## config.mk

```make
export PLATFORM = ihp-sg13g2
export DESIGN_NAME = freq_sweep_ctrl
export DESIGN_NICKNAME = d
export VERILOG_FILES = /design/src/rtl/freqgen_pkg.sv /design/src/rtl/sweep_timer.sv /design/src/rtl/freq_sweep_ctrl.sv
export SDC_FILE = /design/constraint.sdc
export NUM_CORES = 1
export LEC_CHECK = 0
export BUFFER_PORTS_ARGS = -buffer_cell sg13g2_buf_2
export CAP_MARGIN = 25
export CORE_MARGIN = 22
export CORE_UTILIZATION = 63
export DETAILED_ROUTE_END_ITERATION = 6
export PLACE_DENSITY = 0.87
export SLEW_MARGIN = 15
export SYNTH_ARGS = -nofsm -noshare
export SYNTH_HDL_FRONTEND = slang
export SYNTH_SLANG_ARGS = --single-unit
```

## constraint.sdc

```tcl
create_clock -name clk -period 5.9 [get_ports clk]
set_input_delay 0.295 -clock clk [delete_from_list [all_inputs] [get_ports clk]]
set_output_delay 0.295 -clock clk [all_outputs]
set_load 0.005 [all_outputs]
```

## src/rtl/freqgen_pkg.sv

```systemverilog
// Shared definitions for the frequency-sweep sequencer.
//   - default widths and timeout
//   - sweep FSM state encoding, plus a decode of which states count as "active"
package freqgen_pkg;

    localparam int MD_W_DEF        = 8;
    localparam int DWELL_W_DEF     = 32;
    localparam int TIMEOUT_CYC_DEF = 1000000;

    typedef enum logic [2:0] {
        S_IDLE      = 3'd0,
        S_PROG      = 3'd1,
        S_WAIT_BUSY = 3'd2,
        S_WAIT_LOCK = 3'd3,
        S_DWELL     = 3'd4,
        S_STEP      = 3'd5,
        S_DONE      = 3'd6,
        S_ERR       = 3'd7
    } sweep_state_t;

    function automatic logic state_is_active(input sweep_state_t s);
        return !(s == S_IDLE || s == S_DONE || s == S_ERR);
    endfunction

endpackage

```

## src/rtl/sweep_timer.sv

```systemverilog
// Loadable down-counter with terminal-count flag.
// Ports:
//   clk, reset_n   clock, async active-low reset
//   i_load         load i_load_val (has priority over counting)
//   i_load_val     value to load
//   i_en           decrement by one while nonzero
//   o_tc           high while the count equals 1 (last counting cycle)
module sweep_timer #(
    parameter int W = 32
) (
    input  logic         clk,
    input  logic         reset_n,
    input  logic         i_load,
    input  logic [W-1:0] i_load_val,
    input  logic         i_en,
    output logic         o_tc
);

    logic [W-1:0] r_cnt;

    always_ff @(posedge clk or negedge reset_n) begin
        if (!reset_n) begin
            r_cnt <= '0;
        end else if (i_load) begin
            r_cnt <= i_load_val;
        end else if (i_en && (r_cnt != '0)) begin
            r_cnt <= r_cnt - W'(1);
        end
    end

    assign o_tc = (r_cnt == W'(1));

endmodule

```

## src/rtl/freq_sweep_ctrl.sv

```systemverilog
// Stepped multiplier sweep sequencer for the DCM_CLKGEN SPI programmer.
// Each point: issue GO with M/D, wait for BUSY to rise and fall, wait for
// LOCKED, hold for the dwell time, then step M toward m_end.
// Optional macro FREQ_SWEEP_LOOP_EN: restart from m_start after each pass
// instead of stopping in DONE.
// Ports:
//   clk, reset_n                     clock, async active-low reset
//   start / abort                    start pulse / level abort (abort wins)
//   m_start, m_end, m_step, d_val    sweep parameters, latched on start
//   dwell                            hold cycles per point (0 acts as 1)
//   busy, lckd                       dcmspi BUSY, DCM LOCKED
//   multiplier, divider, go          programming interface to dcmspi
//   active, done, err, cur_m         status
//   dbg_state                        current FSM state
//
// go/done are one-cycle pulses; multiplier/divider only change in PROG and
// are therefore stable from the go cycle until the next point.
module freq_sweep_ctrl
    import freqgen_pkg::*;
#(
    parameter int MD_W        = MD_W_DEF,
    parameter int DWELL_W     = DWELL_W_DEF,
    parameter int TIMEOUT_CYC = TIMEOUT_CYC_DEF
) (
    input  logic               clk,
    input  logic               reset_n,
    input  logic               start,
    input  logic               abort,
    input  logic [MD_W-1:0]    m_start,
    input  logic [MD_W-1:0]    m_end,
    input  logic [MD_W-1:0]    m_step,
    input  logic [MD_W-1:0]    d_val,
    input  logic [DWELL_W-1:0] dwell,
    input  logic               busy,
    input  logic               lckd,
    output logic [MD_W-1:0]    multiplier,
    output logic [MD_W-1:0]    divider,
    output logic               go,
    output logic               active,
    output logic               done,
    output logic               err,
    output logic [MD_W-1:0]    cur_m,
    output sweep_state_t       dbg_state
);

    localparam int TO_W = $clog2(TIMEOUT_CYC + 1);

    sweep_state_t       r_state;
    logic [MD_W-1:0]    r_m_start, r_m_end, r_m_step, r_d_val, r_cur_m;
    logic [MD_W-1:0]    r_multiplier, r_divider;
    logic [DWELL_W-1:0] r_dwell;
    logic               r_go, r_done, r_err, r_seen_busy, r_lckd;

    logic               w_to_load, w_to_en, w_to_tc;
    logic               w_dw_load, w_dw_en, w_dw_tc;
    logic [DWELL_W-1:0] w_dw_val;
    logic [MD_W:0]      w_sum, w_diff;
    logic [MD_W-1:0]    w_next_m;
    logic               w_dir_up, w_last;

    // Timeout spans both wait states, counted from the go cycle.
    assign w_to_load = (r_state == S_PROG);
    assign w_to_en   = (r_state == S_WAIT_BUSY) || (r_state == S_WAIT_LOCK);
    assign w_dw_load = (r_state == S_WAIT_LOCK) && r_lckd;
    assign w_dw_en   = (r_state == S_DWELL);
    assign w_dw_val  = (r_dwell == '0) ? DWELL_W'(1) : r_dwell;

    sweep_timer #(.W(TO_W)) u_timeout (
        .clk        (clk),
        .reset_n    (reset_n),
        .i_load     (w_to_load),
        .i_load_val (TO_W'(TIMEOUT_CYC)),
        .i_en       (w_to_en),
        .o_tc       (w_to_tc)
    );

    sweep_timer #(.W(DWELL_W)) u_dwell (
        .clk        (clk),
        .reset_n    (reset_n),
        .i_load     (w_dw_load),
        .i_load_val (w_dw_val),
        .i_en       (w_dw_en),
        .o_tc       (w_dw_tc)
    );

    // Next M: one extra bit catches wrap; any result at or past m_end clamps.
    always_comb begin
        w_dir_up = (r_m_end > r_m_start);
        w_sum    = {1'b0, r_cur_m} + {1'b0, r_m_step};
        w_diff   = {1'b0, r_cur_m} - {1'b0, r_m_step};
        w_next_m = r_m_end;
        if (w_dir_up) begin
            if (!w_sum[MD_W] && (w_sum[MD_W-1:0] < r_m_end))
                w_next_m = w_sum[MD_W-1:0];
        end else begin
            if (!w_diff[MD_W] && (w_diff[MD_W-1:0] > r_m_end))
                w_next_m = w_diff[MD_W-1:0];
        end
        w_last = (r_cur_m == r_m_end) || (r_m_step == '0);
    end

    always_ff @(posedge clk or negedge reset_n) begin
        if (!reset_n) begin
            r_state      <= S_IDLE;
            r_m_start    <= '0;
            r_m_end      <= '0;
            r_m_step     <= '0;
            r_d_val      <= '0;
            r_dwell      <= '0;
            r_cur_m      <= '0;
            r_multiplier <= '0;
            r_divider    <= '0;
            r_go         <= 1'b0;
            r_done       <= 1'b0;
            r_err        <= 1'b0;
            r_seen_busy  <= 1'b0;
            r_lckd       <= 1'b0;
        end else begin
            r_go   <= 1'b0;
            r_done <= 1'b0;
            r_lckd <= lckd;
            if (abort) begin
                r_state <= S_IDLE;
            end else begin
                case (r_state)
                    S_IDLE, S_DONE, S_ERR: begin
                        if (start) begin
                            r_m_start <= m_start;
                            r_m_end   <= m_end;
                            r_m_step  <= m_step;
                            r_d_val   <= d_val;
                            r_dwell   <= dwell;
                            r_cur_m   <= m_start;
                            r_err     <= 1'b0;
                            r_state   <= S_PROG;
                        end
                    end
                    S_PROG: begin
                        r_multiplier <= r_cur_m;
                        r_divider    <= r_d_val;
                        r_go         <= 1'b1;
                        r_seen_busy  <= 1'b0;
                        r_state      <= S_WAIT_BUSY;
                    end
                    S_WAIT_BUSY: begin
                        if (w_to_tc) begin
                            r_err   <= 1'b1;
                            r_state <= S_ERR;
                        end else begin
                            if (busy) r_seen_busy <= 1'b1;
                            // Lock is only looked at after a full BUSY cycle,
                            // so a stale LOCKED from the previous point is ignored.
                            if (r_seen_busy && !busy) r_state <= S_WAIT_LOCK;
                        end
                    end
                    S_WAIT_LOCK: begin
                        if (w_to_tc) begin
                            r_err   <= 1'b1;
                            r_state <= S_ERR;
                        end else if (r_lckd) begin
                            r_state <= S_DWELL;
                        end
                    end
                    S_DWELL: begin
                        if (w_dw_tc) r_state <= S_STEP;
                    end
                    S_STEP: begin
                        if (w_last) begin
                            r_done <= 1'b1;
`ifdef FREQ_SWEEP_LOOP_EN
                            r_cur_m <= r_m_start;
                            r_state <= S_PROG;
`else
                            r_state <= S_DONE;
`endif
                        end else begin
                            r_cur_m <= w_next_m;
                            r_state <= S_PROG;
                        end
                    end
                    default: r_state <= S_IDLE;
                endcase
            end
        end
    end

    assign multiplier = r_multiplier;
    assign divider    = r_divider;
    assign go         = r_go;
    assign done       = r_done;
    assign err        = r_err;
    assign cur_m      = r_cur_m;
    assign active     = state_is_active(r_state);
    assign dbg_state  = r_state;

endmodule

```

* After elaboration in Yosys (flattened, before gate mapping)
Index checks and enable logic that the tools add are counted.
** Storage, ports and cells
- Register bits after elaboration :: 148
- Bits of input ports :: 70
- Output and inout port bits :: 31
- Logic and storage cells :: 106
** Cells by class
- $add $sub $neg :: 4
- $lt $le $gt $ge :: 3
- Equal/unequal tests :: 19
- Multiplexer cells :: 31
- Bitwise logic cells :: 1
- Reduce and logical (&&, ||, !) cells :: 32
** Operators by type and width (number)
- 32-bit 2-to-1 mux :: 3
- 20-bit 2-to-1 mux :: 2
- 8-bit 2-to-1 mux :: 5
- 32-bit by 1-bit == test with 1-bit output (second input constant) :: 1
- 32-bit logical NOT :: 1
- 32-bit nonzero test :: 1
- 32-bit by 1-bit subtractor with 32-bit output (second input constant) :: 1
- 3-bit 2-to-1 mux :: 8
- 20-bit by 1-bit == test with 1-bit output (second input constant) :: 1
- 20-bit nonzero test :: 1
- 20-bit by 1-bit subtractor with 20-bit output (second input constant) :: 1
- 3-bit one-hot mux with 6 select lines :: 1
- 8-bit greater-than comparator :: 2
- 8-bit one-hot mux with 2 select lines :: 1
- 4-bit AND reduction :: 4
- 3-bit == test (second input constant) :: 4
- 2-bit nonzero test :: 5
- 8-bit by 8-bit adder with 9-bit output :: 1
- 1-bit 2-to-1 mux :: 9
- 8-bit by 8-bit subtractor with 9-bit output :: 1
- 8-bit == test :: 1
- 8-bit logical NOT :: 1
- 8-bit < comparator :: 1
- 2-bit inequality test (second input constant) :: 4
- other kinds (16) :: 30

* Longest topological paths before layout
Gate-level depths: netlist of run 1.
- Depth after elaboration :: 7
- Mapped depth :: 16
- Gate-level depth less buffers :: 12

* Hierarchy
Synthesis of run 1 repeated with hierarchy kept, for this count alone.
** Unflattened totals
- Cell total of the unflattened synthesis :: 1035
- Area, all modules :: 16330.2 µm²
** Modules (own cells, without submodules)
- freq_sweep_ctrl :: times used 1, cells each 621, area each 10227.0 µm², seq. area each 4702.9 µm²
- sweep_timer at u_dwell :: times used 1, cells each 276, area each 3937.0 µm², seq. area each 1567.6 µm²
- sweep_timer at u_timeout :: times used 1, cells each 138, area each 2166.1 µm², seq. area each 979.8 µm²

* Worst setup path before layout of run 1
No wires, ideal clock.
- Kind :: register to register
- Start :: reg r_m_step[1]
- End :: reg r_cur_m[1], in the netlist cur_m[1]
- Setup time :: 0.136 ns
- Arrival :: 1.885 ns
- Data required time :: 5.764 ns
- Path slack :: 3.879 ns
- Stages on the path, launching flop included :: 15
- Buffers on the path :: 2
- Period minus slack after synthesis :: 2.021 ns
- Path through :: dfrbpq_1 > buf_16 > nand2b_2 > a221oi_1 > or2_2 > xor2_1 > a221oi_1 > or4_1 > o21ai_1 > a22oi_1 > a21o_1 > and2_1 > buf_4 > a221oi_1 > a221oi_1
** On the way
- Longest elaborated chain between the ends :: 7
- Elaborated cells between the ends (all ways) :: 17
- Classes of those cells :: add/sub (2); order compare (2); eq/ne (1); mux (5); reduce/logical (7)
** RTL lines
- start: declaration :: RTL line freq_sweep_ctrl.sv:49 : logic [MD_W-1:0] r_m_start, r_m_end, r_m_step, r_d_val, r_cur_m;
- start signal: assignment :: RTL line freq_sweep_ctrl.sv:130 : r_m_step <= m_step;
- 8-bit by 8-bit subtractor with 9-bit output or 8-bit by 8-bit adder with 9-bit output (tied branches) :: RTL line freq_sweep_ctrl.sv:90, freq_sweep_ctrl.sv:89
- 8-bit greater-than comparator (tied with other cells) :: RTL line freq_sweep_ctrl.sv:96 : if (!w_diff[MD_W] && (w_diff[MD_W-1:0] > r_m_end))
- 1-bit logical AND, on equally long branches :: RTL line freq_sweep_ctrl.sv:96, freq_sweep_ctrl.sv:93
- 8-bit 2-to-1 mux, on equally long branches :: RTL line freq_sweep_ctrl.sv:96, freq_sweep_ctrl.sv:93
- 8-bit 2-to-1 mux :: RTL line freq_sweep_ctrl.sv:92 : if (w_dir_up) begin
- 8-bit 2-to-1 mux :: RTL line freq_sweep_ctrl.sv:168 : if (w_last) begin
- 8-bit one-hot mux with 2 select lines :: RTL line freq_sweep_ctrl.sv:125 : case (r_state)
- end signal: assignment :: RTL line freq_sweep_ctrl.sv:133 : r_cur_m <= m_start;
- end signal: assignment :: RTL line freq_sweep_ctrl.sv:177 : r_cur_m <= w_next_m;
- end: declaration :: RTL line freq_sweep_ctrl.sv:49
Parallel ways exist; a longest one is shown, timed or not. The select of a mux whose other input is x is not followed.
A chain may end at the register's enable or synchronous reset.

* Worst setup path in the final report of run 1
- Start :: reg r_cur_m[3], in the netlist cur_m[3]
- End :: reg r_cur_m[1], in the netlist cur_m[1]
** On the way
- Longest elaborated chain between the ends :: 7
- Elaborated cells between the ends (all ways) :: 17
- Classes of those cells :: add/sub (2); order compare (2); eq/ne (2); mux (5); reduce/logical (6)
** RTL lines (RTL line)
- 8-bit by 8-bit subtractor with 9-bit output or 8-bit by 8-bit adder with 9-bit output (tied branches) :: freq_sweep_ctrl.sv:90, freq_sweep_ctrl.sv:89
- 8-bit greater-than comparator (tied with other cells) :: freq_sweep_ctrl.sv:96
- 1-bit logical AND, on equally long branches :: freq_sweep_ctrl.sv:96, freq_sweep_ctrl.sv:93
- 8-bit 2-to-1 mux, on equally long branches :: freq_sweep_ctrl.sv:96, freq_sweep_ctrl.sv:93
- 8-bit 2-to-1 mux :: freq_sweep_ctrl.sv:92
- 8-bit 2-to-1 mux :: freq_sweep_ctrl.sv:168
- 8-bit one-hot mux with 2 select lines :: freq_sweep_ctrl.sv:125
Parallel ways exist; a longest one is shown, timed or not. The select of a mux whose other input is x is not followed.

==> impl_metrics.toml, run 1 <==
[run_status]
status = "finished with violations"
violations = "fanout limit"

[cts]
clkSinkCount = 148
cts_setup_buffers = 0
cts_buffers = 49
cts_buffer_depth = 3
clkLatencyLatePin_ns = 0.37
cts_max_level = 5
cts-root-buf = "buf_8"
clk_pin_slew_worst_paths_ns = 0.03
cts_tree = "built"

[placed_design]
routabilityCongestion = 0.529
port_buffers = 100
pre_cts_ws_ns = 3.50
placed_cell_area_sq_um = 15600
dp_hpwl_mm = 22.2
placed_cells = 982

[timing]
finalSetupTns_ns = 0
hold_violations = 0
period_share = 0.419
tightest_slew_ns = 0.432
final.setup_skew_ns = 0.00898
drv_slew = 0
drv_fanout = 1
relSlewSlack = 0.828
rsz0062_at_grt = "false"
fin_ws_ns = 3.43
fmax_ghz = 0.405
period_minus_slack_ns = 2.47
setup_viol = 0

[worst_setup_path]
cp.arrival_ns = 2.70
crit_fanout = 8
required_ns = 6.13
reg2reg_to = "cur_m[1]"
setup.worst_path.start = "cur_m[3]"
setup.worst_path.end = "cur_m[1]"
critPathKind = "register to register"
r2r_slack_ns = 3.43
r2r-start = "cur_m[3]"
cp-start-kind = "register"
endpoint_kind = "register"
reg2reg_depth = 13

[hold_path]
hold_path_class = "input pin to register"

[power_and_ir_drop]
sw_frac_of_total = 0.297
combinationalPowerShare = 0.310
power_switching_mw = 1.45
power_density_nw_per_um2 = 284
vdd.ir_drop.worst_mv = 3.21
p_clk_frac = 0.238
seqPwrFrac = 0.451
internal_power_mw = 3.42
leakagePower_nw = 494

[floorplan]
fp.dieW_um = 197
std_cell_rows = 40
core_sq_um = 23000
initial_core_util = 0.637
tapcell.inserted = 0
die_h_um = 197
pin_count = 101
dieArea_sq_um = 38600

[global_route]
grt_pass1_vias = 6923
overflow = 0
grt_max_degree = 17
grtUsageTotal = 0.101
grt_pass1_wl_mm = 45.8
grt_antenna_before_repair = 0

[synthesis]
syn_nets = 939
yosys_most_used_dff = "dfrbpq_1"
syn_avg_cell_area_sq_um = 16.9
synthCells = 869
ys_warn_count = 1
synth.distinct_cells = 35
ys_ff_latch = 148
syn_area_sq_um = 14700
synth-seq-area-share = 0.494

[layout]
drive_above_1_share = 0.153
fin_util = 0.745
nets = 1104
fillCellCount = 962
fin_cells = 1044
fin_area_sq_um = 17100
synthToLayoutAreaGrowth_pct = 16.9
n_antenna_cell = 0

[route]
firstDrtPassIters = 5
wl_metal4_mm = 1.53
wl_per_cell_um = 27.8
drt_iter0_markers = 515
wl_metal3_mm = 12.4
vias = 6911
finalWirelength_mm = 29.0
drc = 0
vias_per_cell = 6.62
wl_metal2_mm = 15.1
ant_nets = 0

[flow_run]
drv_cap = 0
[kinds of logic (layout without fill, tap and decap cells)]
family                 after synthesis  count (layout)  synth area share
multiplexers                        67              67            0.0829
XOR/XNOR                            39              39            0.0386
buffers and inverters               97             272            0.0505
AO/OA/AOI/OAI                      186             186             0.132
AND/OR/NAND/NOR                    332             332             0.202
flip-flops                         148             148             0.494
[cells in the mapped netlist (18+ instances only)]
library cell  instances  area share
o21ai_1              85       0.053
a21oi_1              39       0.024
inv_1                40       0.015
a22oi_1              18       0.013
nand2_1              79       0.039
nor2_1               63       0.031
nor4_1               19       0.014
a221oi_1             31       0.031
dfrbpq_1            148        0.49
nand2b_1             25       0.015
mux2_1               67       0.083
xnor2_1              22       0.022
nand3_1              34       0.021
buf_1                43       0.021
nor3_1               32       0.020
[critical path, cell delays in order, from the launching register on]
cell	delay (ns)
dfrbpq_1	0.22
buf_1	0.18
buf_1	0.20
xnor2_1	0.22
and2_1	0.13
a221oi_1	0.18
a221oi_1	0.12
or4_1	0.22
o21ai_1	0.12
a22oi_1	0.13
a21o_1	0.17
and2_1	0.16
a221oi_1	0.18
a221oi_1	0.09
[power groups by stage]
| stage | combinational, mW | clock (mW) | sequential (mW) |
|---|---|---|---|
| 2_1_floorplan | 1.21 | 0 | 2.08 |
| 3_3_place_gp | 1.43 | 0 | 2.19 |
| 3_5_place_dp | 1.48 | 0 | 2.20 |
| 4_1_cts | 1.49 | 1.17 | 2.20 |
| 5_1_grt | 1.66 | 1.21 | 2.24 |
| 6_report | 1.51 | 1.16 | 2.19 |
[stage by stage]
stage	power [mW]	hold slack, ns
floorplan	3.29	0.266
global placement	3.62	0.281
detailed placement	3.67	0.290
CTS	4.85	0.00339
global route	5.11	0.0232
finish	4.86	0.0853
[metal layers]
metal,vias to the layer above,part of all wire,global-route usage
Metal1,3515,-,-
Metal2,3112,0.52,0.264
Metal3,280,0.43,0.151
Metal4,4,0.053,0.00161
Metal5,-,0.00079,0
[worst min-delay path by stage]
stage | slack (ns) | from | to | depth (start not counted)
floorplan | 0.27 | u_dwell.r_cnt[31] | u_dwell.r_cnt[31] | 2
global placement | 0.28 | u_dwell.r_cnt[31] | u_dwell.r_cnt[31] | 2
detailed placement | 0.29 | err | err | 2
CTS | 0.003 | lckd | r_lckd | 1
global route | 0.02 | dwell[6] | r_dwell[6] | 3
finish | 0.09 | m_step[3] | r_m_step[3] | 3
[state kept, by name (all words and copies together), names as in the netlist, 3 cells and up]
register and flops:
dbg_state 3, r_dwell 32, r_m_step 8, r_d_val 8
u_timeout.r_cnt 20, multiplier 8, u_dwell.r_cnt 32, r_m_end 8
r_m_start 8, divider 8, cur_m 8
[cell usage in the layout (no fill, tap or decap), types with 2 or more instances in the layout]
cell type and instances:
dfrbpq_1 148, buf_2 100, o21ai_1 85, nand2_1 79
buf_1 70, mux2_1 67, nor2_1 63, inv_1 52
a21oi_1 39, nand3_1 34, buf_8 33, nor3_1 32
a221oi_1 31, nand2b_1 25, xnor2_1 22, nor4_1 19
a22oi_1 18, xor2_1 17, nor2b_1 17, buf_16 16
and2_1 12, or2_1 12, a21o_1 12, nand4_1 8
or4_1 6, or3_1 6, nand3b_1 5, nor2b_2 4
and3_1 2, nor3_2 2, nor4_2 2, and4_1 2
[what timing repair did]
| action | CTS | global route |
|---|---|---|
| resized for setup | 0 | 0 |
| hold endpoints to repair | 0 | 1 |
| hold buffers | 0 | 1 |
[layout make-up]
class                      instances  area (sq um)  area share
multi-input combinational        624          6680       0.389
sequential                       148          7250       0.423
clock inverter                    12          65.3     0.00381
clock buffer                      49          1500      0.0877
timing repair buffer             171          1430      0.0835
inverter                          40           218      0.0127
Power figures use the tool's default switching activity.
==> run 2: changes to the inputs <==
- CORE_UTILIZATION: 63 -> 53
- PLACE_DENSITY: 0.87 -> 0.78
- clock period: 5.9 -> 2 ns (I/O delays scaled with it)
==> impl_metrics.toml, run 2 (synthesized netlist as in run 1, its figures left out) <==
[layout]
nets = 1287
n_antenna_cell = 0
synthToLayoutAreaGrowth_pct = 31.2
fillCellCount = 1164
fin_util = 0.713
final_common_cell = "buf_1"
reg.largest.list = "r_dwell (32), u_dwell.r_cnt (32), u_timeout.r_cnt (20)"
ff_latch_area_sq_um = 7260
fin_area_sq_um = 19200
drive_above_1_share = 0.164
multiInputGateArea_sq_um = 6720
most-common-layout-cells = "buf_1 (161), dfrbpq_1 (142), buf_2 (122)"

[worst_setup_path]
critPathKind = "register to register"
crit_path_cell_trace = "buf_1 > xnor2_1 > a21oi_1 > a221oi_1 > buf_1 > o21ai_1 > a221oi_1 > or4_1 > buf_1 > o21ai_1 > a22oi_1 > buf_2 > a21oi_2 > buf_2 > a221oi_1 > o21ai_1"
max_stage_delay_ns = 0.22
crit_slowest_cell = "a221oi_1"
cp.arrival_ns = 2.39
required_ns = 2.24
endpoint_kind = "register"
crit_fanout = 7
cp-start-kind = "register"

[global_route]
grt_pass1_vias = 7722
overflow = 0
grt_max_degree = 17
grt_pass1_wl_mm = 52.0
grtUsageTotal = 0.101
grt_antenna_before_repair = 0

[timing]
setup_viol = 7
hold_ws_ns = 0.0154
hold_violations = 0
relSlewSlack = 0.791
rsz0062_at_grt = "true"
period_minus_slack_ns = 2.15
tightest_slew_ns = 0.524
drv_fanout = 1
fmax_ghz = 0.465
period_share = 1.08
final.setup_skew_ns = 0.0199
drv_slew = 0
fin_ws_ns = -0.152

[placed_design]
placed_cell_area_sq_um = 16300
dp_hpwl_mm = 23.7
pre_cts_ws_ns = -0.122
port_buffers = 100
routabilityCongestion = 0.529

[run_status]
violations = "fanout limit, setup timing"
status = "finished with violations"

[route]
firstDrtPassIters = 5
wl_metal3_mm = 13.8
wl_per_cell_um = 27.3
drc = 0
finalWirelength_mm = 33.6
drt_iter0_markers = 454
vias = 7800
wl_metal2_mm = 17.9
vias_per_cell = 6.35
ant_nets = 0
wl_metal4_mm = 1.86

[power_and_ir_drop]
sw_frac_of_total = 0.303
leakagePower_nw = 648
power_density_nw_per_um2 = 807
p_clk_frac = 0.223
vdd.ir_drop.worst_mv = 9.36
combinationalPowerShare = 0.360
power_switching_mw = 4.71
internal_power_mw = 10.8
seqPwrFrac = 0.417

[cts]
clk_pin_slew_worst_paths_ns = 0.03
clkSinkCount = 148
clkLatencyLatePin_ns = 0.38
cts_max_level = 5
cts_buffers = 49
cts_buffer_depth = 3
cts-root-buf = "buf_8"
cts_tree = "built"

[floorplan]
fp.dieW_um = 210
core_sq_um = 27000
tapcell.inserted = 0
initial_core_util = 0.543
pin_count = 101
std_cell_rows = 43
dieArea_sq_um = 44200
die_h_um = 210

[flow_run]
drv_cap = 0

[hold_path]
hold_path_class = "input pin to async pin"
==> run 2: area by class of cell <==
class	count	area share
inverters	40	0.0113
repair buffers	354	0.180
flip-flops and latches	148	0.377
clock buffers	50	0.0786
multi-input cells	624	0.349
clock inverters	12	0.00339
==> run 2: path summary, 6_finish.rpt <==
path | start | endpoint | slack [ns] | cells past startpoint
min in group clk | start | r_m_start[5] | 0.07 | 4
worst min register to register | u_dwell.r_cnt[31] | u_dwell.r_cnt[31] | 0.29 | 2
max in group asynchronous | reset_n | r_dwell[16] | 1.30 | 4
worst max register to register | r_m_step[1] | cur_m[2] | -0.15 | 16
worst max-delay path | r_m_step[1] | cur_m[2] | -0.15 | 16
worst min-delay path | reset_n | u_timeout.r_cnt[15] | 0.02 | 1
==> run 2: worst max-delay path: cells and delay by family (launching register included) <==
| kind | cells | cell delay (ns) |
|---|---|---|
| DFF | 1 | 0.21 |
| xor gates and xnor gates | 1 | 0.13 |
| and+or+nand+nor | 1 | 0.13 |
| AOI/OAI and AO/OA | 9 | 1.03 |
| buffers and inverters | 5 | 0.51 |
==> run 2: power by group through the flow <==
| stage | registers [mW] | clock network [mW] | logic [mW] |
|---|---|---|---|
| 2_1_floorplan | 6.14 | 0 | 3.56 |
| 3_3_place_gp | 6.43 | 0 | 4.92 |
| 3_5_place_dp | 6.46 | 0 | 5.02 |
| 4_1_cts | 6.45 | 3.48 | 5.29 |
| 5_1_grt | 6.59 | 3.64 | 6.08 |
| 6_report | 6.46 | 3.47 | 5.59 |
==> run 2: timing repair <==
item,CTS,global route
resized for setup,9,10
pin swaps,24,28
setup buffers,10,10
hold endpoints to repair,72,0
setup endpoints to repair,7,17
hold buffers,67,0
==> run 2: routing by layer <==
layer / up-vias / track usage / share of wire
Metal1: 3895 / - / -
Metal4: 4 / 0.00309 / 0.055
Metal2: 3578 / 0.266 / 0.53
Metal5: - / 0 / 0.0010
Metal3: 323 / 0.147 / 0.41
==> run 2: stage by stage <==
| step | total power [mW] | setup TNS, ns | instances |
|---|---|---|---|
| global route | 16.3 | -1.63 | 1228 |
| CTS | 15.2 | -0.0131 | 1218 |
| global placement | 11.3 | -0.0701 | 1080 |
| finish | 15.5 | -0.926 | 1228 |
| floorplan | 9.70 | 0 | 869 |
| detailed placement | 11.5 | -0.524 | 1080 |
